$ cat config.mk
export PLATFORM = ihp-sg13g2
export DESIGN_NAME = clock_mode_sequencer
export DESIGN_NICKNAME = d
export VERILOG_FILES = /design/src/rtl/clock_mode_sequencer.sv
export SDC_FILE = /design/constraint.sdc
export NUM_CORES = 1
export LEC_CHECK = 0
export BUFFER_PORTS_ARGS = -buffer_cell sg13g2_buf_4
export CORE_AREA = 20 20 126 129
export CTS_CLUSTER_DIAMETER = 60
export DETAILED_ROUTE_END_ITERATION = 16
export DIE_AREA = 0 0 146 149
export PLACE_DENSITY = 0.55
export SETUP_SLACK_MARGIN = 0.15
export SYNTH_ARGS = -nofsm -noshare
export SYNTH_HDL_FRONTEND = slang
export SYNTH_SLANG_ARGS = --single-unit
$ cat constraint.sdc
create_clock -name clk -period 2.7 [get_ports clk]
set_input_delay 0.27 -clock clk [delete_from_list [all_inputs] [get_ports clk]]
set_output_delay 0.27 -clock clk [all_outputs]
set_load 0.005 [all_outputs]
$ cat src/rtl/clock_mode_sequencer.sv
// clock_mode_sequencer
// Drives MMCM preset changes: selects the preset, pulses the MMCM reset, waits
// for a synchronized lock and releases the downstream domain only after the
// new clock has stayed locked for POST_LOCK_CYCLES. Brings up DEFAULT_MODE
// after reset and re-locks automatically if lock drops while running.
module clock_mode_sequencer #(
    parameter int NUM_MODES        = 7,
    parameter int DEFAULT_MODE     = 0,
    parameter int MMCM_RST_CYCLES  = 4,
    parameter int LOCK_TIMEOUT     = 65535,
    parameter int POST_LOCK_CYCLES = 256
) (
    input  logic       clk,
    input  logic       rst_n,
    input  logic       req_valid,
    input  logic [2:0] req_sel,
    output logic       req_ready,
    input  logic       mmcm_locked,
    output logic       mmcm_rst,
    output logic [2:0] cfg_sel,
    output logic       cfg_load,
    output logic       domain_rst_n,
    output logic       busy,
    output logic       done,
    output logic       err_timeout,
    output logic       err_invalid,
    output logic       lock_lost
);

    // One counter serves the reset, lock-wait and hold phases.
    localparam int MAX_AB  = (LOCK_TIMEOUT > POST_LOCK_CYCLES) ? LOCK_TIMEOUT : POST_LOCK_CYCLES;
    localparam int MAX_CNT = (MAX_AB > MMCM_RST_CYCLES) ? MAX_AB : MMCM_RST_CYCLES;
    localparam int CNT_W   = $clog2(MAX_CNT + 1);

    localparam logic [CNT_W-1:0] CNT_ZERO  = CNT_W'(0);
    localparam logic [CNT_W-1:0] CNT_ONE   = CNT_W'(1);
    localparam logic [CNT_W-1:0] RST_LAST  = CNT_W'(MMCM_RST_CYCLES - 1);
    localparam logic [CNT_W-1:0] TO_LAST   = CNT_W'(LOCK_TIMEOUT - 1);
    localparam logic [CNT_W-1:0] HOLD_LAST = CNT_W'(POST_LOCK_CYCLES - 1);
    localparam logic [2:0]       DEF_SEL   = 3'(DEFAULT_MODE);

    if (MMCM_RST_CYCLES < 3) begin : g_rst_cycles_check
        $error("MMCM_RST_CYCLES must be at least 3");
    end

    typedef enum logic [2:0] {
        ST_IDLE      = 3'd0,
        ST_LOAD      = 3'd1,
        ST_MMCM_RST  = 3'd2,
        ST_WAIT_LOCK = 3'd3,
        ST_HOLD      = 3'd4
    } state_t;

    state_t           state_r, next_state_s;
    logic [CNT_W-1:0] cnt_r;
    logic             sync1_r, locked_sync_r;

    logic       req_ready_r, mmcm_rst_r, cfg_load_r, domain_rst_n_r, busy_r;
    logic       done_r, err_timeout_r, err_invalid_r, lock_lost_r;
    logic [2:0] cfg_sel_r;

    logic       req_ready_s, mmcm_rst_s, cfg_load_s, domain_rst_n_s, busy_s;
    logic       done_s, err_timeout_s, err_invalid_s, lock_lost_s;
    logic [2:0] cfg_sel_s;

    logic lock_loss_s, accept_s, sel_ok_s, accept_ok_s, timeout_s, hold_done_s;

    // Lock loss only matters once the domain is running; it pre-empts requests.
    assign lock_loss_s = (state_r == ST_IDLE) && domain_rst_n_r && !locked_sync_r;
    assign accept_s    = (state_r == ST_IDLE) && req_ready_r && req_valid && !lock_loss_s;
    assign sel_ok_s    = ({29'd0, req_sel} < 32'(NUM_MODES));
    assign accept_ok_s = accept_s && sel_ok_s;
    assign timeout_s   = (state_r == ST_WAIT_LOCK) && !locked_sync_r && (cnt_r == TO_LAST);
    assign hold_done_s = (state_r == ST_HOLD) && locked_sync_r && (cnt_r == HOLD_LAST);

    // Two-flop synchronizer for the asynchronous MMCM lock.
    always_ff @(posedge clk) begin
        if (!rst_n) begin
            sync1_r       <= 1'b0;
            locked_sync_r <= 1'b0;
        end else begin
            sync1_r       <= mmcm_locked;
            locked_sync_r <= sync1_r;
        end
    end

    // State register; reset lands in LOAD so bring-up reuses the switch path.
    always_ff @(posedge clk) begin
        if (!rst_n) begin
            state_r <= ST_LOAD;
        end else begin
            state_r <= next_state_s;
        end
    end

    // Next-state decode.
    always_comb begin
        next_state_s = state_r;
        case (state_r)
            ST_IDLE: begin
                if (lock_loss_s) begin
                    next_state_s = ST_MMCM_RST;
                end else if (accept_ok_s) begin
                    next_state_s = ST_LOAD;
                end else begin
                    next_state_s = ST_IDLE;
                end
            end
            ST_LOAD: begin
                next_state_s = ST_MMCM_RST;
            end
            ST_MMCM_RST: begin
                if (cnt_r == RST_LAST) begin
                    next_state_s = ST_WAIT_LOCK;
                end else begin
                    next_state_s = ST_MMCM_RST;
                end
            end
            ST_WAIT_LOCK: begin
                if (locked_sync_r) begin
                    next_state_s = ST_HOLD;
                end else if (timeout_s) begin
                    next_state_s = ST_IDLE;
                end else begin
                    next_state_s = ST_WAIT_LOCK;
                end
            end
            ST_HOLD: begin
                if (!locked_sync_r) begin
                    next_state_s = ST_MMCM_RST;
                end else if (hold_done_s) begin
                    next_state_s = ST_IDLE;
                end else begin
                    next_state_s = ST_HOLD;
                end
            end
            default: begin
                next_state_s = ST_LOAD;
            end
        endcase
    end

    // Phase counter: restarts on every state change, counts in timed states.
    always_ff @(posedge clk) begin
        if (!rst_n) begin
            cnt_r <= CNT_ZERO;
        end else if (next_state_s != state_r) begin
            cnt_r <= CNT_ZERO;
        end else if ((state_r == ST_MMCM_RST) || (state_r == ST_WAIT_LOCK) || (state_r == ST_HOLD)) begin
            cnt_r <= cnt_r + CNT_ONE;
        end else begin
            cnt_r <= CNT_ZERO;
        end
    end

    // Output decode from the upcoming state so registered outputs line up with it.
    always_comb begin
        // req_ready rises one cycle after IDLE entry, so done/timeout land first.
        req_ready_s   = (state_r == ST_IDLE) && (next_state_s == ST_IDLE);
        busy_s        = (next_state_s != ST_IDLE);
        mmcm_rst_s    = (next_state_s == ST_LOAD) || (next_state_s == ST_MMCM_RST);
        cfg_load_s    = (next_state_s == ST_LOAD);
        done_s        = hold_done_s;
        err_invalid_s = accept_s && !sel_ok_s;

        if (accept_ok_s) begin
            cfg_sel_s = req_sel;
        end else begin
            cfg_sel_s = cfg_sel_r;
        end

        if (next_state_s == ST_IDLE) begin
            domain_rst_n_s = hold_done_s ? 1'b1 : domain_rst_n_r;
        end else begin
            domain_rst_n_s = 1'b0;
        end

        if (timeout_s) begin
            err_timeout_s = 1'b1;
        end else if (accept_ok_s) begin
            err_timeout_s = 1'b0;
        end else begin
            err_timeout_s = err_timeout_r;
        end

        if (lock_loss_s) begin
            lock_lost_s = 1'b1;
        end else if (accept_ok_s) begin
            lock_lost_s = 1'b0;
        end else begin
            lock_lost_s = lock_lost_r;
        end
    end

    // Output registers.
    always_ff @(posedge clk) begin
        if (!rst_n) begin
            req_ready_r    <= 1'b0;
            mmcm_rst_r     <= 1'b1;
            cfg_sel_r      <= DEF_SEL;
            cfg_load_r     <= 1'b0;
            domain_rst_n_r <= 1'b0;
            busy_r         <= 1'b1;
            done_r         <= 1'b0;
            err_timeout_r  <= 1'b0;
            err_invalid_r  <= 1'b0;
            lock_lost_r    <= 1'b0;
        end else begin
            req_ready_r    <= req_ready_s;
            mmcm_rst_r     <= mmcm_rst_s;
            cfg_sel_r      <= cfg_sel_s;
            cfg_load_r     <= cfg_load_s;
            domain_rst_n_r <= domain_rst_n_s;
            busy_r         <= busy_s;
            done_r         <= done_s;
            err_timeout_r  <= err_timeout_s;
            err_invalid_r  <= err_invalid_s;
            lock_lost_r    <= lock_lost_s;
        end
    end

    assign req_ready    = req_ready_r;
    assign mmcm_rst     = mmcm_rst_r;
    assign cfg_sel      = cfg_sel_r;
    assign cfg_load     = cfg_load_r;
    assign domain_rst_n = domain_rst_n_r;
    assign busy         = busy_r;
    assign done         = done_r;
    assign err_timeout  = err_timeout_r;
    assign err_invalid  = err_invalid_r;
    assign lock_lost    = lock_lost_r;

endmodule

==> results.json, run 1 <==
{
  "skew_ns": 0.006858,
  "grtUsageTotal_pct": 3.602,
  "grt_remaining_overflow": 0,
  "fin_tns_setup_ns": 0,
  "synth_xor_area_share_pct": 6.849,
  "clk_path_buf_depth": 2,
  "chipHeight_um": 149,
  "drt_pass1_iterations": 4,
  "dp_hpwl_mm": 3.885,
  "muxShareOfSynthArea_pct": 0,
  "syn-instance-count": 193,
  "synth-simple-area-share_pct": 30.82,
  "wl_per_cell_um": 20.13,
  "ys_ff_latch": 33,
  "fp-row-count": 28,
  "avgSynthCellArea_um2": 16.47,
  "drc": 0,
  "die_w_um": 146,
  "grt_pass1_wl_mm": 8.560,
  "drv_slew": 0,
  "p_total_mw": 0.9980,
  "numPortBuffers": 18,
  "vias": 1351,
  "syn2layout_area_growth_pct": 19.18,
  "ctsResizeCount": 0,
  "grt_setup_unrepaired": "false",
  "dieArea_um2": 21750,
  "cts_buffers": 9,
  "power.leakage_nw": 469.0,
  "vias_per_cell": 5.216,
  "yosysWarnings": 1,
  "ios": 19,
  "ys.flop_type": "dfrbpq_1",
  "setup_viol_count_final": 0,
  "seq_area_frac_synth_pct": 50.86,
  "netlist_area_um2": 3179,
  "wl_metal2_mm": 2.787,
  "maxSlewHeadroom_pct": 84.33,
  "cts-root-buf": "buf_4",
  "start_util_pct": 28.44,
  "cp-start-kind": "register",
  "regMostFlops": "cnt_r",
  "synth_cell_types": 33,
  "wl_metal4_um": 40,
  "hold_viol": 0,
  "power_density_nw_per_um2": 263.4,
  "place.gp.congestion": 0.4869,
  "ant_nets": 0,
  "grt_max_degree": 9,
  "fin_crit_ns": 1.646,
  "drv_fanout": 0,
  "cts_setup_buffers": 0,
  "maxCapViolCount": 0,
  "cts.sinks": 33,
  "vdd_drop_max_mv": 1.873,
  "route.metal3.wl_mm": 2.385,
  "dr.max_layer_used": "Metal4",
  "clkSlewWorstSetupHoldPaths_ns": 0.04,
  "layout.nets": 261,
  "hold_buffers": 0,
  "synth_compound_area_share_pct": 6.335,
  "critPathKind": "register to register",
  "critPathMaxFanout": 8,
  "n_tap_cell": 0,
  "max_freq_mhz": 607.7,
  "min_period_over_period_pct": 60.95,
  "diodes": 0,
  "status": "finished, final reports clean",
  "crit_required_ns": 2.81,
  "grt_pass1_vias": 1457,
  "antenna_found_initial": 0,
  "largest_reg_flops": 16,
  "h-tree-depth": 3,
  "core_um2": 11180,
  "layout_common_cells": "dfrbpq_1, tiehi, buf_4",
  "clk_latency_ns": 0.23,
  "synth_comb_area_leader": "simple AND/OR/NAND/NOR gates",
  "drt-initial-drc-count": 37,
  "cts_tree": "built",
  "end_kind": "register",
  "critPathArrivalTime_ns": 1.75,
  "tightest_slew_ns": 0.3930,
  "finalWirelength_mm": 5.213,
  "min_path_type": "primary input to register",
  "drive_gt1_share_pct": 12.74
}
-- metal layers --
layer | up-vias | global-route usage [%]
Metal2 | 565 | 8.602
Metal3 | 9 | 6.123
Metal1 | 777 | -
Metal5 | - | 0
Metal4 | 0 | 0
-- critical path, cell delays in order (launching register included) --
cell and delay, ns:
dfrbpq_1 0.25, nand4_1 0.27, nor4_1 0.33, a21oi_1 0.16
o21ai_1 0.20, buf_1 0.25, nor2_1 0.07
-- logic make-up after synthesis --
group,after synthesis
AND/OR/NAND/NOR,107
flip-flops,33
AO/OA/AOI/OAI,21
buffers and inverters,16
XOR/XNOR,15
other,1
-- metrics by stage --
step,instance area (um2),util [%],hold WS (ns),cells,setup slack [ns]
after floorplan,3411,-,0.2486,225,1.435
after global placement,3620,32.39,0.2528,243,1.066
after detailed placement,3620,32.39,0.2582,243,1.063
after CTS,3788,33.90,0.1762,259,1.043
after global routing,3788,33.90,0.1790,259,0.8992
final,3788,33.90,0.1904,259,1.054
-- cell type report --
cell class                      instances  area, um2
Multi-Input combinational cell        143       1399
Tie cell                               33      239.5
Timing Repair Buffer                   27      326.6
Inverter                                7      38.10
Sequential cell                        33       1617
Clock buffer                            9      130.6
Clock inverter                          7      38.10
Fill cell                             760       7388
-- cell usage after synthesis (all sizes together) (6+ instances only) --
cell | number | share of area [%]
inv | 7 | 1.2
nand2b | 9 | 2.6
nand3 | 8 | 2.3
nor4 | 9 | 3.4
o21ai | 10 | 2.9
buf | 9 | 3.7
nand2 | 24 | 5.5
nor2 | 23 | 5.4
xnor2 | 8 | 3.7
dfrbpq | 33 | 51
nor3 | 8 | 2.3
and2 | 6 | 1.7
xor2 | 7 | 3.2
a21oi | 9 | 2.7
-- where the power goes --
group          switching [mW]  internal (mW)  total (mW)
registers             0.00492          0.670       0.675
clock network           0.126          0.130       0.256
logic                  0.0395         0.0274      0.0670
total                   0.170          0.827       0.998
-- path summary, 6_finish.rpt --
check | from | endpoint | slack [ns] | depth (start not counted)
max | cnt_r[2]$_SDFF_PP0_ | cnt_r[11]$_SDFF_PP0_ | 1.05 | 6
min reg2reg | sync1_r$_SDFF_PN0_ | locked_sync_r$_SDFF_PN0_ | 0.27 | 1
max reg2reg | cnt_r[2]$_SDFF_PP0_ | cnt_r[11]$_SDFF_PP0_ | 1.05 | 6
min | mmcm_locked | sync1_r$_SDFF_PN0_ | 0.19 | 2
Note: power is estimated with default switching activity, not from simulation.
==> inputs of run 2 (changes only) <==
- clock period: 2.7 -> 1.7 ns (I/O delays scaled with it)
==> results.json, run 2 (synthesis gave the netlist of run 1 again) <==
{
  "timing.rr.end": "cnt_r[11]$_SDFF_PP0_",
  "max_stage_delay_ns": 0.25,
  "hp-start": "mmcm_locked",
  "power_density_nw_per_um2": 415.2,
  "fin_tns_setup_ns": 0,
  "tightest_slew_ns": 0.2260,
  "max_freq_mhz": 714.7,
  "wl_per_cell_um": 19.72,
  "grt_util_metal4_pct": 0,
  "whs_ns": 0.09443,
  "holdPathEnd": "sync1_r$_SDFF_PN0_",
  "clk_latency_ns": 0.23,
  "start_util_pct": 28.44,
  "layout_common_cells": "dfrbpq_1, tiehi, buf_4",
  "regMostFlops": "cnt_r",
  "r2r_slack_ns": 0.30,
  "maxCapViolCount": 0,
  "core_um2": 11180,
  "clk_path_buf_depth": 2,
  "grt_remaining_overflow": 0,
  "cpMaxStageDelayCell": "dfrbpq_1",
  "hold_viol": 0,
  "place.gp.congestion": 0.4864,
  "finalWirelength_mm": 5.207,
  "grt_max_degree": 9,
  "worst-path-buf-inv": 2,
  "utilization_pct": 34.33,
  "cts.sinks": 33,
  "h-tree-depth": 3,
  "critPathMaxFanout": 7,
  "skew_ns": 0.007295,
  "dp_slack_ns": 0.2611,
  "antenna_found_initial": 0,
  "grt_pass1_wl_mm": 8.323,
  "cts-root-buf": "buf_4",
  "ant_nets": 0,
  "grt_pass1_vias": 1380,
  "p_total_mw": 1.593,
  "cts_tree": "built",
  "min_path_type": "primary input to register",
  "fin_crit_ns": 1.399,
  "drv_slew": 0,
  "drv_fanout": 0,
  "dp_hpwl_mm": 3.985,
  "layout.nets": 266,
  "clkSlewWorstSetupHoldPaths_ns": 0.04,
  "path_delay_family": "simple AND/OR/NAND/NOR gates",
  "dieArea_um2": 21750,
  "grtUsageTotal_pct": 3.500,
  "numPortBuffers": 18,
  "ios": 19,
  "critPathKind": "register to register",
  "min_period_over_period_pct": 82.31,
  "status": "finished, final reports clean",
  "grt_setup_unrepaired": "false",
  "top_usage_layer": "Metal2",
  "worst_hold_path.num_cells": 2,
  "maxSlewHeadroom_pct": 90.99,
  "syn2layout_area_growth_pct": 20.72,
  "critPathArrivalTime_ns": 1.51,
  "largest_reg_flops": 16,
  "power.leakage_nw": 467.7,
  "diodes": 0,
  "setup_slack_ns": 0.3008,
  "drt-initial-drc-count": 70,
  "cts_buffers": 9,
  "crit_required_ns": 1.81,
  "metal2_usage_pct": 8.907,
  "vias_per_cell": 5.337,
  "use_metal3_pct": 5.546,
  "cp-start-kind": "register",
  "chipHeight_um": 149,
  "vias": 1409,
  "drive_gt1_share_pct": 13.26,
  "drc": 0,
  "reg2reg_depth": 7,
  "vdd_drop_max_mv": 3.438,
  "cp_cell_sequence": "nand4_1 > nor4_2 > a21oi_2 > o21ai_1 > buf_2 > buf_1 > nor2_1",
  "die_w_um": 146,
  "r2r_start": "cnt_r[4]$_SDFF_PP0_",
  "setup_viol_count_final": 0,
  "n_tap_cell": 0,
  "drt_pass1_iterations": 4,
  "end_kind": "register",
  "fp-row-count": 28
}
run 2: cell count changes in the layout (fill, tap and decap cells not counted):
cell	change
buf_1	+4
buf_2	+1
nor4_1	-1
nor4_2	+1
run 2: final cells by class:
| type | instances | area (um2) |
|---|---|---|
| Clock buffer | 9 | 130.6 |
| Clock inverter | 7 | 38.10 |
| Fill cell | 754 | 7339 |
| Inverter | 7 | 38.10 |
| Multi-Input combinational cell | 143 | 1410 |
| Sequential cell | 33 | 1617 |
| Tie cell | 33 | 239.5 |
| Timing Repair Buffer | 32 | 364.7 |
run 2: worst reg2reg max path: stages (launching register included):
cell and delay, ns:
dfrbpq_1 0.25, nand4_1 0.25, nor4_2 0.22, a21oi_2 0.12, o21ai_1 0.12, buf_2 0.12, buf_1 0.14, nor2_1 0.06
run 2: through the flow:
step,std cells,instance area (um2)
5_1_grt,264,3837
4_1_cts,261,3803
3_5_place_dp,245,3634
2_1_floorplan,225,3411
6_report,264,3837
3_3_place_gp,245,3634
run 2: layer usage:
layer,up-vias,wire length (um)
Metal5,-,0
Metal4,0,68
Metal3,14,2425
Metal2,612,2713
Metal1,783,-
run 2: worst max path at each step:
stage,cells after the start,slack (ns),from,to
2_1_floorplan,7,0.44,cnt_r[4]$_SDFF_PP0_,cnt_r[10]$_SDFF_PP0_
3_3_place_gp,6,0.31,cnt_r[1]$_SDFF_PP0_,cnt_r[11]$_SDFF_PP0_
3_5_place_dp,6,0.26,cnt_r[4]$_SDFF_PP0_,cnt_r[11]$_SDFF_PP0_
4_1_cts,6,0.24,cnt_r[4]$_SDFF_PP0_,cnt_r[11]$_SDFF_PP0_
5_1_grt,7,0.18,cnt_r[4]$_SDFF_PP0_,cnt_r[12]$_SDFF_PP0_
6_report,7,0.30,cnt_r[4]$_SDFF_PP0_,cnt_r[11]$_SDFF_PP0_
run 2: report_power, final:
part | switching [mW] | internal (mW)
logic | 0.0627 | 0.0467
clock network | 0.204 | 0.206
registers | 0.00857 | 1.06
total | 0.276 | 1.32
run 2: timing repair:
action	4_1_cts	5_1_grt
hold buffers	0	0
endpoints found under the hold margin	0	0
resized for setup	0	1
setup endpoints to repair	0	8
setup buffers	0	3
==> inputs of run 3 (changes only) <==
- ABC_AREA: unset -> 1
- CORE_AREA: 20 20 126 129 -> 20 20 124 127
- DIE_AREA: 0 0 146 149 -> 0 0 144 147
- clock period: 1.7 -> 1.4 ns (I/O delays scaled with it)
==> results.json, run 3 <==
{
  "status": "finished, final reports clean",
  "avgSynthCellArea_um2": 15.53,
  "path_delay_family": "simple AND/OR/NAND/NOR gates",
  "end_kind": "register",
  "grt_pass1_vias": 1350,
  "power_density_nw_per_um2": 488.2,
  "drv_slew": 0,
  "cts-root-buf": "buf_4",
  "max_stage_delay_ns": 0.21,
  "cp-startpoint": "state_r[0]$_SDFF_PN1_",
  "power.leakage_nw": 426.4,
  "critPathMaxFanout": 5,
  "clk_path_buf_depth": 2,
  "vias": 1315,
  "cts_buffers": 9,
  "ios": 19,
  "cpMaxStageDelayCell": "dfrbpq_2",
  "synth.area.top_cells": "dfrbpq_1, nand2_1, nor2_1",
  "numPortBuffers": 18,
  "ant_nets": 0,
  "vias_per_cell": 4.647,
  "place.gp.congestion": 0.4694,
  "wl_per_cell_um": 16.81,
  "worst-path-buf-inv": 5,
  "grt_pass1_wl_mm": 7.516,
  "grt_max_degree": 9,
  "timing.rr.end": "busy$_SDFF_PN1_",
  "netlist_area_um2": 3028,
  "layout.nets": 285,
  "drv_fanout": 0,
  "ys_ff_latch": 33,
  "fin_tns_setup_ns": 0,
  "seq_area_frac_synth_pct": 53.39,
  "hold_viol": 0,
  "yosysWarnings": 1,
  "yosys.area.top_type": "dfrbpq_1",
  "largest_reg_flops": 16,
  "core_um2": 10580,
  "syn2layout_area_growth_pct": 29.90,
  "reg2reg_depth": 11,
  "min_path_type": "primary input to register",
  "drt-initial-drc-count": 61,
  "p_total_mw": 1.921,
  "hp-start": "mmcm_locked",
  "whs_ns": 0.06048,
  "cp-start-kind": "register",
  "die_w_um": 144,
  "synthTopCellsByCount": "dfrbpq_1, nand2_1, nor2_1",
  "h-tree-depth": 3,
  "grt_remaining_overflow": 0,
  "fin_crit_ns": 1.213,
  "critPathArrivalTime_ns": 1.32,
  "drive_gt1_share_pct": 25.80,
  "max_freq_mhz": 824.3,
  "skew_ns": 0.003367,
  "layout_common_cells": "tiehi, inv_1, buf_4",
  "maxSlewHeadroom_pct": 93.84,
  "regMostFlops": "cnt_r",
  "r2r_slack_ns": 0.19,
  "holdPathEnd": "sync1_r$_SDFF_PN0_",
  "finalWirelength_mm": 4.756,
  "hold_buffers": 0,
  "drc": 0,
  "grtUsageTotal_pct": 3.231,
  "vdd_drop_max_mv": 12.00,
  "setup_viol_count_final": 0,
  "cts_tree": "built",
  "maxCapViolCount": 0,
  "clkSlewWorstSetupHoldPaths_ns": 0.04,
  "critPathKind": "register to register",
  "min_period_over_period_pct": 86.65,
  "worst_hold_path.num_cells": 3,
  "fp-row-count": 27,
  "clk_latency_ns": 0.22,
  "synth_most_common_cell": "dfrbpq_1",
  "antenna_found_initial": 0,
  "dp_cells": 248,
  "ys.flop_type": "dfrbpq_1",
  "grt_setup_unrepaired": "true",
  "layout.cells.most_common": "tiehi",
  "drt_pass1_iterations": 4,
  "crit_required_ns": 1.51,
  "cp_cell_sequence": "nor2_2 > inv_2 > buf_1 > nand2_1 > nand2_2 > nor2_1 > nand2_2 > buf_1 > inv_1 > nand3_1 > buf_1",
  "start_util_pct": 28.62,
  "cts.sinks": 33,
  "dieArea_um2": 21170,
  "dp_hpwl_mm": 3.516,
  "tightest_slew_ns": 0.1545,
  "diodes": 0,
  "r2r_start": "state_r[0]$_SDFF_PN1_",
  "fin_cells": 283,
  "crit_top_cell": "buf_1",
  "synth_cell_types": 22,
  "n_tap_cell": 0,
  "synth_top_area_share_pct": 53.39,
  "syn-instance-count": 195,
  "utilization_pct": 37.17,
  "chipHeight_um": 147
}
-- run 3: metal layers --
layer / part of all wire, % / routed length [um] / track usage (%)
Metal2: 59 / 2816 / 8.833
Metal4: 1.5 / 73 / 0
Metal5: 0 / 0 / 0
Metal3: 39 / 1866 / 4.663
-- run 3: cells by family after synthesis --
| family | after synthesis | synth area share (%) |
|---|---|---|
| buffers and inverters | 26 | 5.692 |
| AOI/OAI and AO/OA | 16 | 4.793 |
| and+or+nand+nor | 108 | 30.62 |
| xor gates and xnor gates | 11 | 5.273 |
| other | 1 | 0.2397 |
| DFF | 33 | 53.39 |
-- run 3: area by class of cell --
type	instances	area, um2
multi-input combinational	135	1288
fill	709	6648
clock buffer	9	130.6
inverter	23	127.0
tie	33	239.5
timing repair buffer	43	475.4
sequential	33	1635
clock inverter	7	38.10
-- run 3: worst max-delay path by stage --
stage,to,slack [ns],cells after the start
4_1_cts,cnt_r[0]$_SDFF_PP0_,0.17,11
6_report,busy$_SDFF_PN1_,0.19,11
3_5_place_dp,cnt_r[0]$_SDFF_PP0_,0.07,11
5_1_grt,cnt_r[0]$_SDFF_PP0_,0.1,11
2_1_floorplan,cnt_r[12]$_SDFF_PP0_,0.23,10
3_3_place_gp,cnt_r[2]$_SDFF_PP0_,0.09,11
-- run 3: what timing repair did --
item                                    4_1_cts  5_1_grt
endpoints found under the setup margin       16       19
setup buffers                                 0       19
pin swaps                                     3       17
resized for setup                             6       22
-- run 3: stage by stage --
| step | worst slack (ns) | cell area, um2 |
|---|---|---|
| after floorplan | 0.2252 | 3260 |
| after global placement | 0.09143 | 3522 |
| after detailed placement | 0.06634 | 3522 |
| after CTS | 0.1695 | 3710 |
| after global routing | 0.09596 | 3934 |
| final | 0.1869 | 3934 |
-- run 3: power by group --
part           switching [mW]  internal [mW]
clock                   0.225          0.250
combinational          0.0747         0.0643
sequential            0.00991           1.30
-- run 3: tightest hold or removal path: stages --
cell and delay (ns):
buf_4 0.06, nand2_1 0.03, inv_1 0.02
